**src/rtl/encrypt_pkg.sv**
```systemverilog
// Shared constants and types for the column-block encryption sequencer.
// Parameter-set derivations, ciphertext sizing and the controller state enum.
package encrypt_pkg;

  function automatic int m_of(input int ps);
    return (ps == 1) ? 12 : 13;
  endfunction

  function automatic int t_of(input int ps);
    case (ps)
      1:       return 64;
      2:       return 96;
      4:       return 119;
      default: return 128;
    endcase
  endfunction

  function automatic int n_of(input int ps);
    case (ps)
      1:       return 3488;
      2:       return 4608;
      3:       return 6688;
      4:       return 6960;
      default: return 8192;
    endcase
  endfunction

  function automatic int l_of(input int ps);
    return m_of(ps) * t_of(ps);
  endfunction

  function automatic int ct_words_of(input int ps);
    return (l_of(ps) + 31) / 32;
  endfunction

  function automatic int ct_aw_of(input int ps);
    return $clog2(ct_words_of(ps));
  endfunction

  localparam int ENC_PSET_DEFAULT = 1;
  localparam int ENC_L_DEFAULT    = l_of(ENC_PSET_DEFAULT);
  localparam int ENC_CTW_DEFAULT  = ct_words_of(ENC_PSET_DEFAULT);
  localparam int ENC_AW_DEFAULT   = ct_aw_of(ENC_PSET_DEFAULT);

  typedef enum logic [2:0] {
    ST_IDLE,
    ST_WAIT_DEPS,
    ST_KICK,
    ST_RUN,
    ST_DRAIN,
    ST_FINISH
  } enc_ctrl_state_t;

endpackage

```
**src/rtl/ct_skid_fifo.sv**
```systemverilog
// Two-entry synchronous FIFO that decouples the RAM read latency from the
// ciphertext sink's backpressure. Push while full is accepted only with a pop.
module ct_skid_fifo #(
  parameter int W = 32
) (
  input  logic         clk,
  input  logic         rst,
  input  logic         push,
  input  logic [W-1:0] din,
  input  logic         pop,
  output logic [W-1:0] dout,
  output logic         full,
  output logic         empty,
  output logic [1:0]   count
);

  logic [1:0][W-1:0] mem_q;
  logic              wp_q, rp_q;
  logic [1:0]        cnt_q;
  logic              do_push, do_pop;

  assign full    = (cnt_q == 2'd2);
  assign empty   = (cnt_q == 2'd0);
  assign count   = cnt_q;
  assign do_pop  = pop && !empty;
  assign do_push = push && (!full || do_pop);
  assign dout    = mem_q[rp_q];

  always_ff @(posedge clk) begin
    if (rst) begin
      mem_q <= '0;
      wp_q  <= 1'b0;
      rp_q  <= 1'b0;
      cnt_q <= 2'd0;
    end else begin
      if (do_push) begin
        mem_q[wp_q] <= din;
        wp_q        <= ~wp_q;
      end
      if (do_pop) rp_q <= ~rp_q;
      cnt_q <= cnt_q + {1'b0, do_push} - {1'b0, do_pop};
    end
  end

endmodule

```
**src/rtl/encrypt_seq_ctrl.sv**
```systemverilog
// Sequencer: waits for error vector and public key, launches the encryptor,
// then streams the ciphertext RAM out as a valid/ready word stream.
module encrypt_seq_ctrl
  import encrypt_pkg::*;
#(
  parameter int  parameter_set = 1,
  localparam int L        = l_of(parameter_set),
  localparam int CT_WORDS = (L + 31) / 32,
  localparam int AW       = $clog2(CT_WORDS)
) (
  input  logic          clk,
  input  logic          rst,
  input  logic          start,
  input  logic          e_ready,
  input  logic          pk_ready,
  output logic          enc_start,
  input  logic          enc_done,
  output logic          rd_en_c,
  output logic [AW-1:0] addr_rd_c,
  input  logic [31:0]   cipher,
  output logic [31:0]   ct_data,
  output logic          ct_valid,
  input  logic          ct_ready,
  output logic          ct_last,
  output logic          busy,
  output logic          done
);

  localparam logic [AW:0]   PTR_END = (AW+1)'(CT_WORDS);
  localparam logic [AW-1:0] W_LAST  = AW'(CT_WORDS - 1);

  enc_ctrl_state_t state_q, state_d;
  logic [AW:0]     ptr_q, ptr_d;
  logic [AW-1:0]   wcnt_q, wcnt_d;
  logic            inflight_q;

  logic            in_drain, accept, issue;
  logic            fifo_full, fifo_empty;
  logic [1:0]      fifo_cnt;
  logic [2:0]      occ;

  assign in_drain = (state_q == ST_DRAIN);
  assign ct_valid = !fifo_empty;
  assign accept   = ct_valid && ct_ready;
  assign ct_last  = ct_valid && (wcnt_q == W_LAST);

  // Occupancy after this cycle's pop; keeps the pipe full at one word/cycle
  // while guaranteeing the returning read always has a FIFO slot.
  assign occ   = {1'b0, fifo_cnt} + {2'b00, inflight_q} - {2'b00, accept};
  assign issue = in_drain && (ptr_q != PTR_END) && (occ < 3'd2)
                 && (!fifo_full || accept);

  assign enc_start = (state_q == ST_KICK);
  assign rd_en_c   = in_drain;
  assign addr_rd_c = in_drain ? ptr_q[AW-1:0] : '0;
  assign busy      = (state_q != ST_IDLE) && (state_q != ST_FINISH);
  assign done      = (state_q == ST_FINISH);

  always_comb begin
    state_d = state_q;
    case (state_q)
      ST_IDLE:      if (start) state_d = ST_WAIT_DEPS;
      ST_WAIT_DEPS: if (e_ready && pk_ready) state_d = ST_KICK;
      ST_KICK:      state_d = ST_RUN;
      ST_RUN:       if (enc_done) state_d = ST_DRAIN;
      ST_DRAIN:     if (accept && ct_last) state_d = ST_FINISH;
      ST_FINISH:    state_d = ST_IDLE;
      default:      state_d = ST_IDLE;
    endcase
  end

  always_comb begin
    ptr_d  = issue  ? ptr_q + 1'b1  : ptr_q;
    wcnt_d = accept ? wcnt_q + 1'b1 : wcnt_q;
    if (!in_drain) begin
      ptr_d  = '0;
      wcnt_d = '0;
    end
  end

  always_ff @(posedge clk) begin
    if (rst) begin
      state_q    <= ST_IDLE;
      ptr_q      <= '0;
      wcnt_q     <= '0;
      inflight_q <= 1'b0;
    end else begin
      state_q    <= state_d;
      ptr_q      <= ptr_d;
      wcnt_q     <= wcnt_d;
      inflight_q <= issue;
    end
  end

  ct_skid_fifo #(.W(32)) u_fifo (
    .clk   (clk),
    .rst   (rst),
    .push  (inflight_q),
    .din   (cipher),
    .pop   (accept),
    .dout  (ct_data),
    .full  (fifo_full),
    .empty (fifo_empty),
    .count (fifo_cnt)
  );

endmodule
```
**config.mk**
```make
export PLATFORM = ihp-sg13g2
export DESIGN_NAME = encrypt_seq_ctrl
export DESIGN_NICKNAME = d
export VERILOG_FILES = /design/src/rtl/encrypt_pkg.sv /design/src/rtl/ct_skid_fifo.sv /design/src/rtl/encrypt_seq_ctrl.sv
export SDC_FILE = /design/constraint.sdc
export NUM_CORES = 1
export LEC_CHECK = 0
export CAP_MARGIN = 20
export CORE_ASPECT_RATIO = 1.5
export CORE_MARGIN = 30
export CORE_UTILIZATION = 40
export CTS_BUF_LIST = sg13g2_buf_8
export DETAILED_ROUTE_END_ITERATION = 6
export DONT_BUFFER_PORTS = 1
export HOLD_SLACK_MARGIN = 0.1
export SYNTH_ARGS = -nofsm -noshare
export SYNTH_HDL_FRONTEND = slang
export SYNTH_SLANG_ARGS = --single-unit
```
**constraint.sdc**
```tcl
create_clock -name clk -period 2.5 [get_ports clk]
set_clock_uncertainty 0.05 [all_clocks]
set_input_delay 0 -clock clk [delete_from_list [all_inputs] [get_ports clk]]
set_output_delay 0 -clock clk [all_outputs]
set_load 0.01 [all_outputs]
```
After elaboration in Yosys (flattened, before gate mapping)
Index checks and enable logic that the tools add are counted.
{ "word_totals": {"reg_bits": 83, "inputBits": 39, "output_inout_bits": 43, "elab_cells": 66} }
{ "op_classes": {"add_sub_neg": 6, "order_cmp": 4, "n_eq_ne": 13, "muxes": 11, "n_bitwise": 3, "n_reduce_logical": 20} }
{ "op_table": {"columns": ["op", "count"], "rows": [
  ["two-way mux 32 bit", 3],
  ["bitwise mux 64 bit", 1],
  ["demux 32 bit (select 1 bit)", 1],
  ["one-hot mux 3 bit (5 select lines)", 1],
  ["two-way mux 3 bit", 4],
  ["logical AND 1 bit", 11],
  ["adder 6 x 1 -> 6 bit, second input constant", 1],
  ["== test 3 x 2 -> 1 bit, second input constant", 2],
  ["== test 3 bit, second input constant", 2],
  ["inequality test 2 bit, second input constant", 3],
  ["inequality test 6 x 5 -> 1 bit, second input constant", 1],
  ["adder 5 x 1 -> 5 bit, second input constant", 1],
  ["== test 5 bit, second input constant", 1],
  ["two-way mux 5 bit", 1],
  ["< comparator 1 x 2 -> 1 bit, second input constant", 2],
  ["AND reduction 4 bit", 1],
  ["adder 2 x 1 -> 3 bit", 1],
  ["== test 3 x 1 -> 1 bit, second input constant", 1],
  ["logical NOT 3 bit", 1],
  ["< comparator 3 x 2 -> 1 bit, second input constant", 1],
  ["inequality test 3 bit, second input constant", 1],
  ["NOT 1 bit", 3],
  ["nonzero test 3 bit", 1],
  ["subtractor 3 x 1 -> 3 bit", 1],
  ["other kinds (9)", 11]
]} }

Depth between registers and ports, before layout
{ "logic_depth": {"word_depth": 8, "depth_mapped": 7, "mapped_depth_nobuf": 4} }

Cells and area by module
A second synthesis with hierarchy kept.
{ "hier_totals": {"hier_cells": 414, "hier_area_um2": 8181.1} }
{ "by_module_without_submodules": {"columns": ["module", "instances", "cells_per_inst", "area_each_um2", "seq_area_each_um2"], "rows": [
  ["ct_skid_fifo", 1, 310, 6564.5, 3331.2],
  ["encrypt_seq_ctrl", 1, 104, 1616.6, 734.8]
]} }

Least setup slack after synthesis
No wires, ideal clock.
{ "synth_timing": {"kind": "reg2reg", "start": "register u_fifo.cnt_q[1], in the netlist u_fifo.count[1]", "end": "register u_fifo.mem_q[32] (netlist bit)", "setup_time_ns": 0.126, "arrival_time_ns": 0.803, "t_required_ns": 2.324, "setup_slack_ns": 1.521, "stages_incl_launch_ff": 8, "n_path_buf": 3, "cell_sequence": "dfrbpq_1 buf_8 nor2b_2 a21o_2 buf_16 buf_16 o21ai_1 a21oi_1"} }
{ "synth_between": {"elab_chain_cells": 6, "elab_cells_between_ends": 8} }
{ "synth_lines": {"columns": ["element", "line", "text"], "rows": [
  ["start: declaration", "ct_skid_fifo.sv:19", "logic [1:0] cnt_q;"],
  ["start signal: assignment", "ct_skid_fifo.sv:41", "cnt_q <= cnt_q + {1'b0, do_push} - {1'b0, do_pop};"],
  ["logical NOT 2 bit", "ct_skid_fifo.sv:23", "assign empty = (cnt_q == 2'd0);"],
  ["logical NOT 1 bit", "ct_skid_fifo.sv:25, encrypt_seq_ctrl.sv:43", null],
  ["logical AND 1 bit", "encrypt_seq_ctrl.sv:44", "assign accept = ct_valid && ct_ready;"],
  ["logical AND 1 bit", "ct_skid_fifo.sv:25", "assign do_pop = pop && !empty;"],
  ["logical OR 1 bit *", "ct_skid_fifo.sv:26", "assign do_push = push && (!full || do_pop);"],
  ["logical AND 1 bit *", "ct_skid_fifo.sv:26", null],
  ["end signal: indexed assignment", "ct_skid_fifo.sv:37", "mem_q[wp_q] <= din;"],
  ["end: declaration", "ct_skid_fifo.sv:17", "logic [1:0][W-1:0] mem_q;"]
]} }
Mark *: on every way between the ends. The rest lies on a longest branch, timed or not.
A chain may end at the register's enable or synchronous reset.

Worst setup path after layout
{ "layout_timing": {"start": "register u_fifo.wp_q", "end": "register u_fifo.mem_q[3] (netlist bit)"} }
{ "layout_between": {"elab_chain_cells": 5, "elab_cells_between_ends": 6} }
{ "layout_lines": {"columns": ["element", "line", "text"], "rows": [
  ["start: declaration", "ct_skid_fifo.sv:18", "logic wp_q, rp_q;"],
  ["start signal: assignment", "ct_skid_fifo.sv:38", "wp_q <= ~wp_q;"],
  ["< comparator 1 x 2 -> 1 bit (not written as such) / >= comparator 1 bit (equally long branches)", "ct_skid_fifo.sv:37", null],
  ["logical AND 1 bit (not written as such)", "ct_skid_fifo.sv:37", null],
  ["two-way mux 32 bit (not written as such)", "ct_skid_fifo.sv:37", null],
  ["demux 32 bit (select 1 bit) *", "ct_skid_fifo.sv:37", null],
  ["bitwise mux 64 bit *", "ct_skid_fifo.sv:37", null]
]} }
Marked as above.

==> impl_metrics.py <==
metrics = {
    "floorplanning": {
        "io_pins": 82,
        "die_w_um": 178,
        "core_area_um2": 20400,
        "start_util_pct": 40.8,
        "rows": 46,
        "taps": 0,
        "die_area_um2": 42200,
        "die_h_um": 237,
    },
    "critical_path": {
        "arrival_ns": 1.82,
        "cp_max_fo": 8,
        "crit_buf_inv": 5,
        "path_cells": "buf_1 -> buf_1 -> buf_1 -> buf_1 -> o21ai_1 -> a21oi_1 -> dlygate4sd3_1",
        "critPathLaunchType": "flop",
        "critical_path.top_delay_family": "buffers and inverters",
        "cp_common_cell": "buf_1",
        "slowest_stage": "dlygate4sd3_1",
        "end_kind": "flop",
        "critPathKind": "flop to flop",
        "crit_path_max_incr_delay_ns": 0.38,
        "cp_data_required_time_ns": 2.56,
    },
    "global_route": {
        "grt_pass1_vias": 3650,
        "antenna_found_initial": 0,
        "grt_pass1_wl_mm": 25.0,
        "track_usage_pct": 5.26,
        "grt_max_degree": 73,
        "grt.overflow.total": 0,
    },
    "detailed_routing": {
        "drt-total-wl_mm": 16.9,
        "drt-initial-drc-count": 212,
        "dr.pass1.iters": 4,
        "viasPerCell": 5.97,
        "drcViolationCount": 0,
        "postRouteAntennaNets": 0,
        "wl_per_cell_um": 27.5,
        "vias": 3683,
    },
    "sta": {
        "fin_tns_setup_ns": 0,
        "worst_slew_pin_slew_ns": 0.361,
        "hold_viol": 0,
        "setup_viol": 0,
        "setup_ws_ns": 0.740,
        "drv_fanout": 1,
        "whs_ns": 0.215,
        "rsz0062_at_grt": "false",
        "fmax_mhz": 568,
        "fin_crit_ns": 1.76,
        "slew_headroom_pct": 85.6,
        "fin_crit_sh_pct": 70.4,
        "report.final.slew_viol_count": 0,
    },
    "place": {
        "hpwl_mm": 12.2,
        "finalWeightedCongestion": 0.520,
        "place.port_buffers": 0,
        "placed_area_um2": 8330,
        "preCtsSetupSlack_ns": 1.04,
    },
    "finish": {
        "finish.utilization_pct": 46.6,
        "drive_gt1_share_pct": 5.67,
        "diodes": 0,
        "fillers": 1191,
        "postLayoutCellArea_um2": 9540,
        "area_growth_syn_to_layout_pct": 14.3,
        "fin_nets": 645,
    },
    "yosys": {
        "yosys_warnings": 1,
        "ys_ff_latch": 83,
        "synth-seq-area-share_pct": 48.7,
        "syn_area_per_cell_um2": 18.1,
        "syn_area_um2": 8340,
        "synthCells": 460,
        "ys_types": 33,
    },
    "clocking": {
        "clk_latency_ns": 0.23,
        "cts_resized": 0,
        "post-cts-setup-buffer-count": 0,
        "clkTransAtPathRegs_ns": 0.03,
        "cts_buffer_depth": 2,
        "cts_htree_levels": 4,
        "clock_sinks": 83,
        "cts_made_buffers": 17,
        "cts_root_buffer": "buf_8",
        "cts_tree": "done",
        "ctsHoldBuffers": 40,
    },
    "power": {
        "netSwitchingFraction_pct": 14.8,
        "internal-power_mw": 2.36,
        "switching_power_uw": 411,
        "power.density_nw_per_um2": 290,
        "p_leak_nw": 728,
        "power_frac_seq_pct": 65.2,
        "ir_worst_vdd_mv": 4.60,
        "clkPwrFrac_pct": 31.4,
        "p_comb_share_pct": 3.4,
    },
    "run_status": {
        "outcome": "finished, violations left",
        "violations": "fanout limit",
    },
    "min_path": {
        "hold_class": "input pin to flop",
    },
    "job": {
        "max_cap_viol_count": 0,
    },
}
-- path summary, 6_finish.rpt --
| path | startpoint | to | slack, ns | cells past startpoint |
|---|---|---|---|---|
| worst max-delay path | u_fifo.wp_q$_SDFFE_PP0P_ | u_fifo.mem_q[3]$_SDFFE_PP0P_ | 0.74 | 7 |
| worst min-delay path | cipher[3] | u_fifo.mem_q[35]$_SDFFE_PP0P_ | 0.21 | 3 |
| worst max register to register | u_fifo.wp_q$_SDFFE_PP0P_ | u_fifo.mem_q[3]$_SDFFE_PP0P_ | 0.74 | 7 |
| worst min register to register | u_fifo.mem_q[12]$_SDFFE_PP0P_ | u_fifo.mem_q[12]$_SDFFE_PP0P_ | 0.26 | 2 |
-- layout make-up --
cell class              instances  area [µm²]  share of cell area [%]
flip-flops and latches         83        4070                    42.6
clock inverters                13        70.8                   0.742
inverters                      11        65.3                   0.685
clock buffers                  17         401                    4.20
repair buffers                 95        1050                    11.0
multi-input cells             315        3280                    34.4
tie cells                      83         602                    6.32
-- routing by layer --
metal / wire length (µm) / vias to the layer above / GRT usage [%]
Metal1: - / 1911 / -
Metal3: 7000 / 73 / 7.53
Metal4: 449 / 2 / 0
Metal2: 9490 / 1697 / 14.2
Metal5: 1 / - / 0
-- cells by family (layout without fill, tap and decap cells) --
family | after synthesis | after routing | synth area share [%]
AOI/OAI and AO/OA | 153 | 153 | 17.3
and+or+nand+nor | 122 | 122 | 13.7
DFF | 83 | 83 | 48.7
buffers and inverters | 61 | 136 | 11.9
muxes | 32 | 32 | 6.96
xor gates and xnor gates | 8 | 8 | 1.39
other | 1 | 83 | 0.0870
-- flip-flops by register name, indices dropped and copies added (netlist names) --
register and count:
wcnt_q 5, u_fifo.wp_q 1, state_q 3, u_fifo.count 2, inflight_q 1, u_fifo.rp_q 1, ptr_q 6, u_fifo.mem_q 64
-- power by group through the flow --
stage	Combinational, mW	Clock [mW]	Sequential, mW
finish	0.0945	0.869	1.80
global route	0.104	0.941	1.80
detailed placement	0.0288	0	1.82
global placement	0.0283	0	1.82
CTS	0.0864	0.893	1.80
floorplan	0.0396	0	1.82
-- worst reg2reg max path, stage by stage (launching register included) --
cell and delay [ns]:
dfrbpq_1 0.20, buf_1 0.18, buf_1 0.19, buf_1 0.21, buf_1 0.22, o21ai_1 0.12
a21oi_1 0.10, dlygate4sd3_1 0.38
-- synthesized netlist by cell type --
master,number,area (µm²)
a21o_2,1,14.5
a21oi_1,70,635
a21oi_2,7,102
a221oi_1,2,29.0
a22oi_1,1,10.8
and2_1,7,63.5
buf_1,17,123
buf_16,7,318
buf_2,7,63.5
buf_4,3,43.5
buf_8,16,377
dfrbpq_1,83,4070
inv_1,10,54.4
inv_4,1,10.9
mux2_1,32,581
nand2_1,5,36.3
nand2b_1,2,18.1
nand2b_2,2,29.0
nand3_1,66,599
nand3b_1,2,25.4
nand4_1,1,10.9
nor2_1,11,79.8
nor2_2,6,65.3
nor2b_1,2,18.1
nor2b_2,1,12.7
nor3_1,6,54.4
nor4_1,1,10.9
o21ai_1,72,653
or2_1,3,27.2
or3_1,7,88.9
tiehi,1,7.26
xnor2_1,7,102
xor2_1,1,14.5
-- cells in the final DEF (no fill, tap or decap) --
cell           synthesis  final
dfrbpq_1              83     83
tiehi                  1     83
o21ai_1               72     72
a21oi_1               70     70
nand3_1               66     66
buf_1                 17     55
dlygate4sd3_1          0     40
mux2_1                32     32
inv_1                 10     23
buf_8                 16     17
nor2_1                11     11
and2_1                 7      7
a21oi_2                7      7
or3_1                  7      7
xnor2_1                7      7
nor2_2                 6      6
nor3_1                 6      6
nand2_1                5      5
or2_1                  3      3
nand2b_2               2      2
nand2b_1               2      2
nand3b_1               2      2
nor2b_1                2      2
a221oi_1               2      2
nand4_1                1      1
nor4_1                 1      1
nor2b_2                1      1
inv_4                  1      1
a21o_2                 1      1
xor2_1                 1      1
a22oi_1                1      1
-- per-stage QoR --
| stage | total power [mW] | cells |
|---|---|---|
| final | 2.77 | 617 |
| after global routing | 2.85 | 617 |
| after CTS | 2.78 | 605 |
| after global placement | 1.85 | 535 |
| after floorplan | 1.86 | 542 |
| after detailed placement | 1.85 | 535 |
Power figures use the tool's default switching activity.
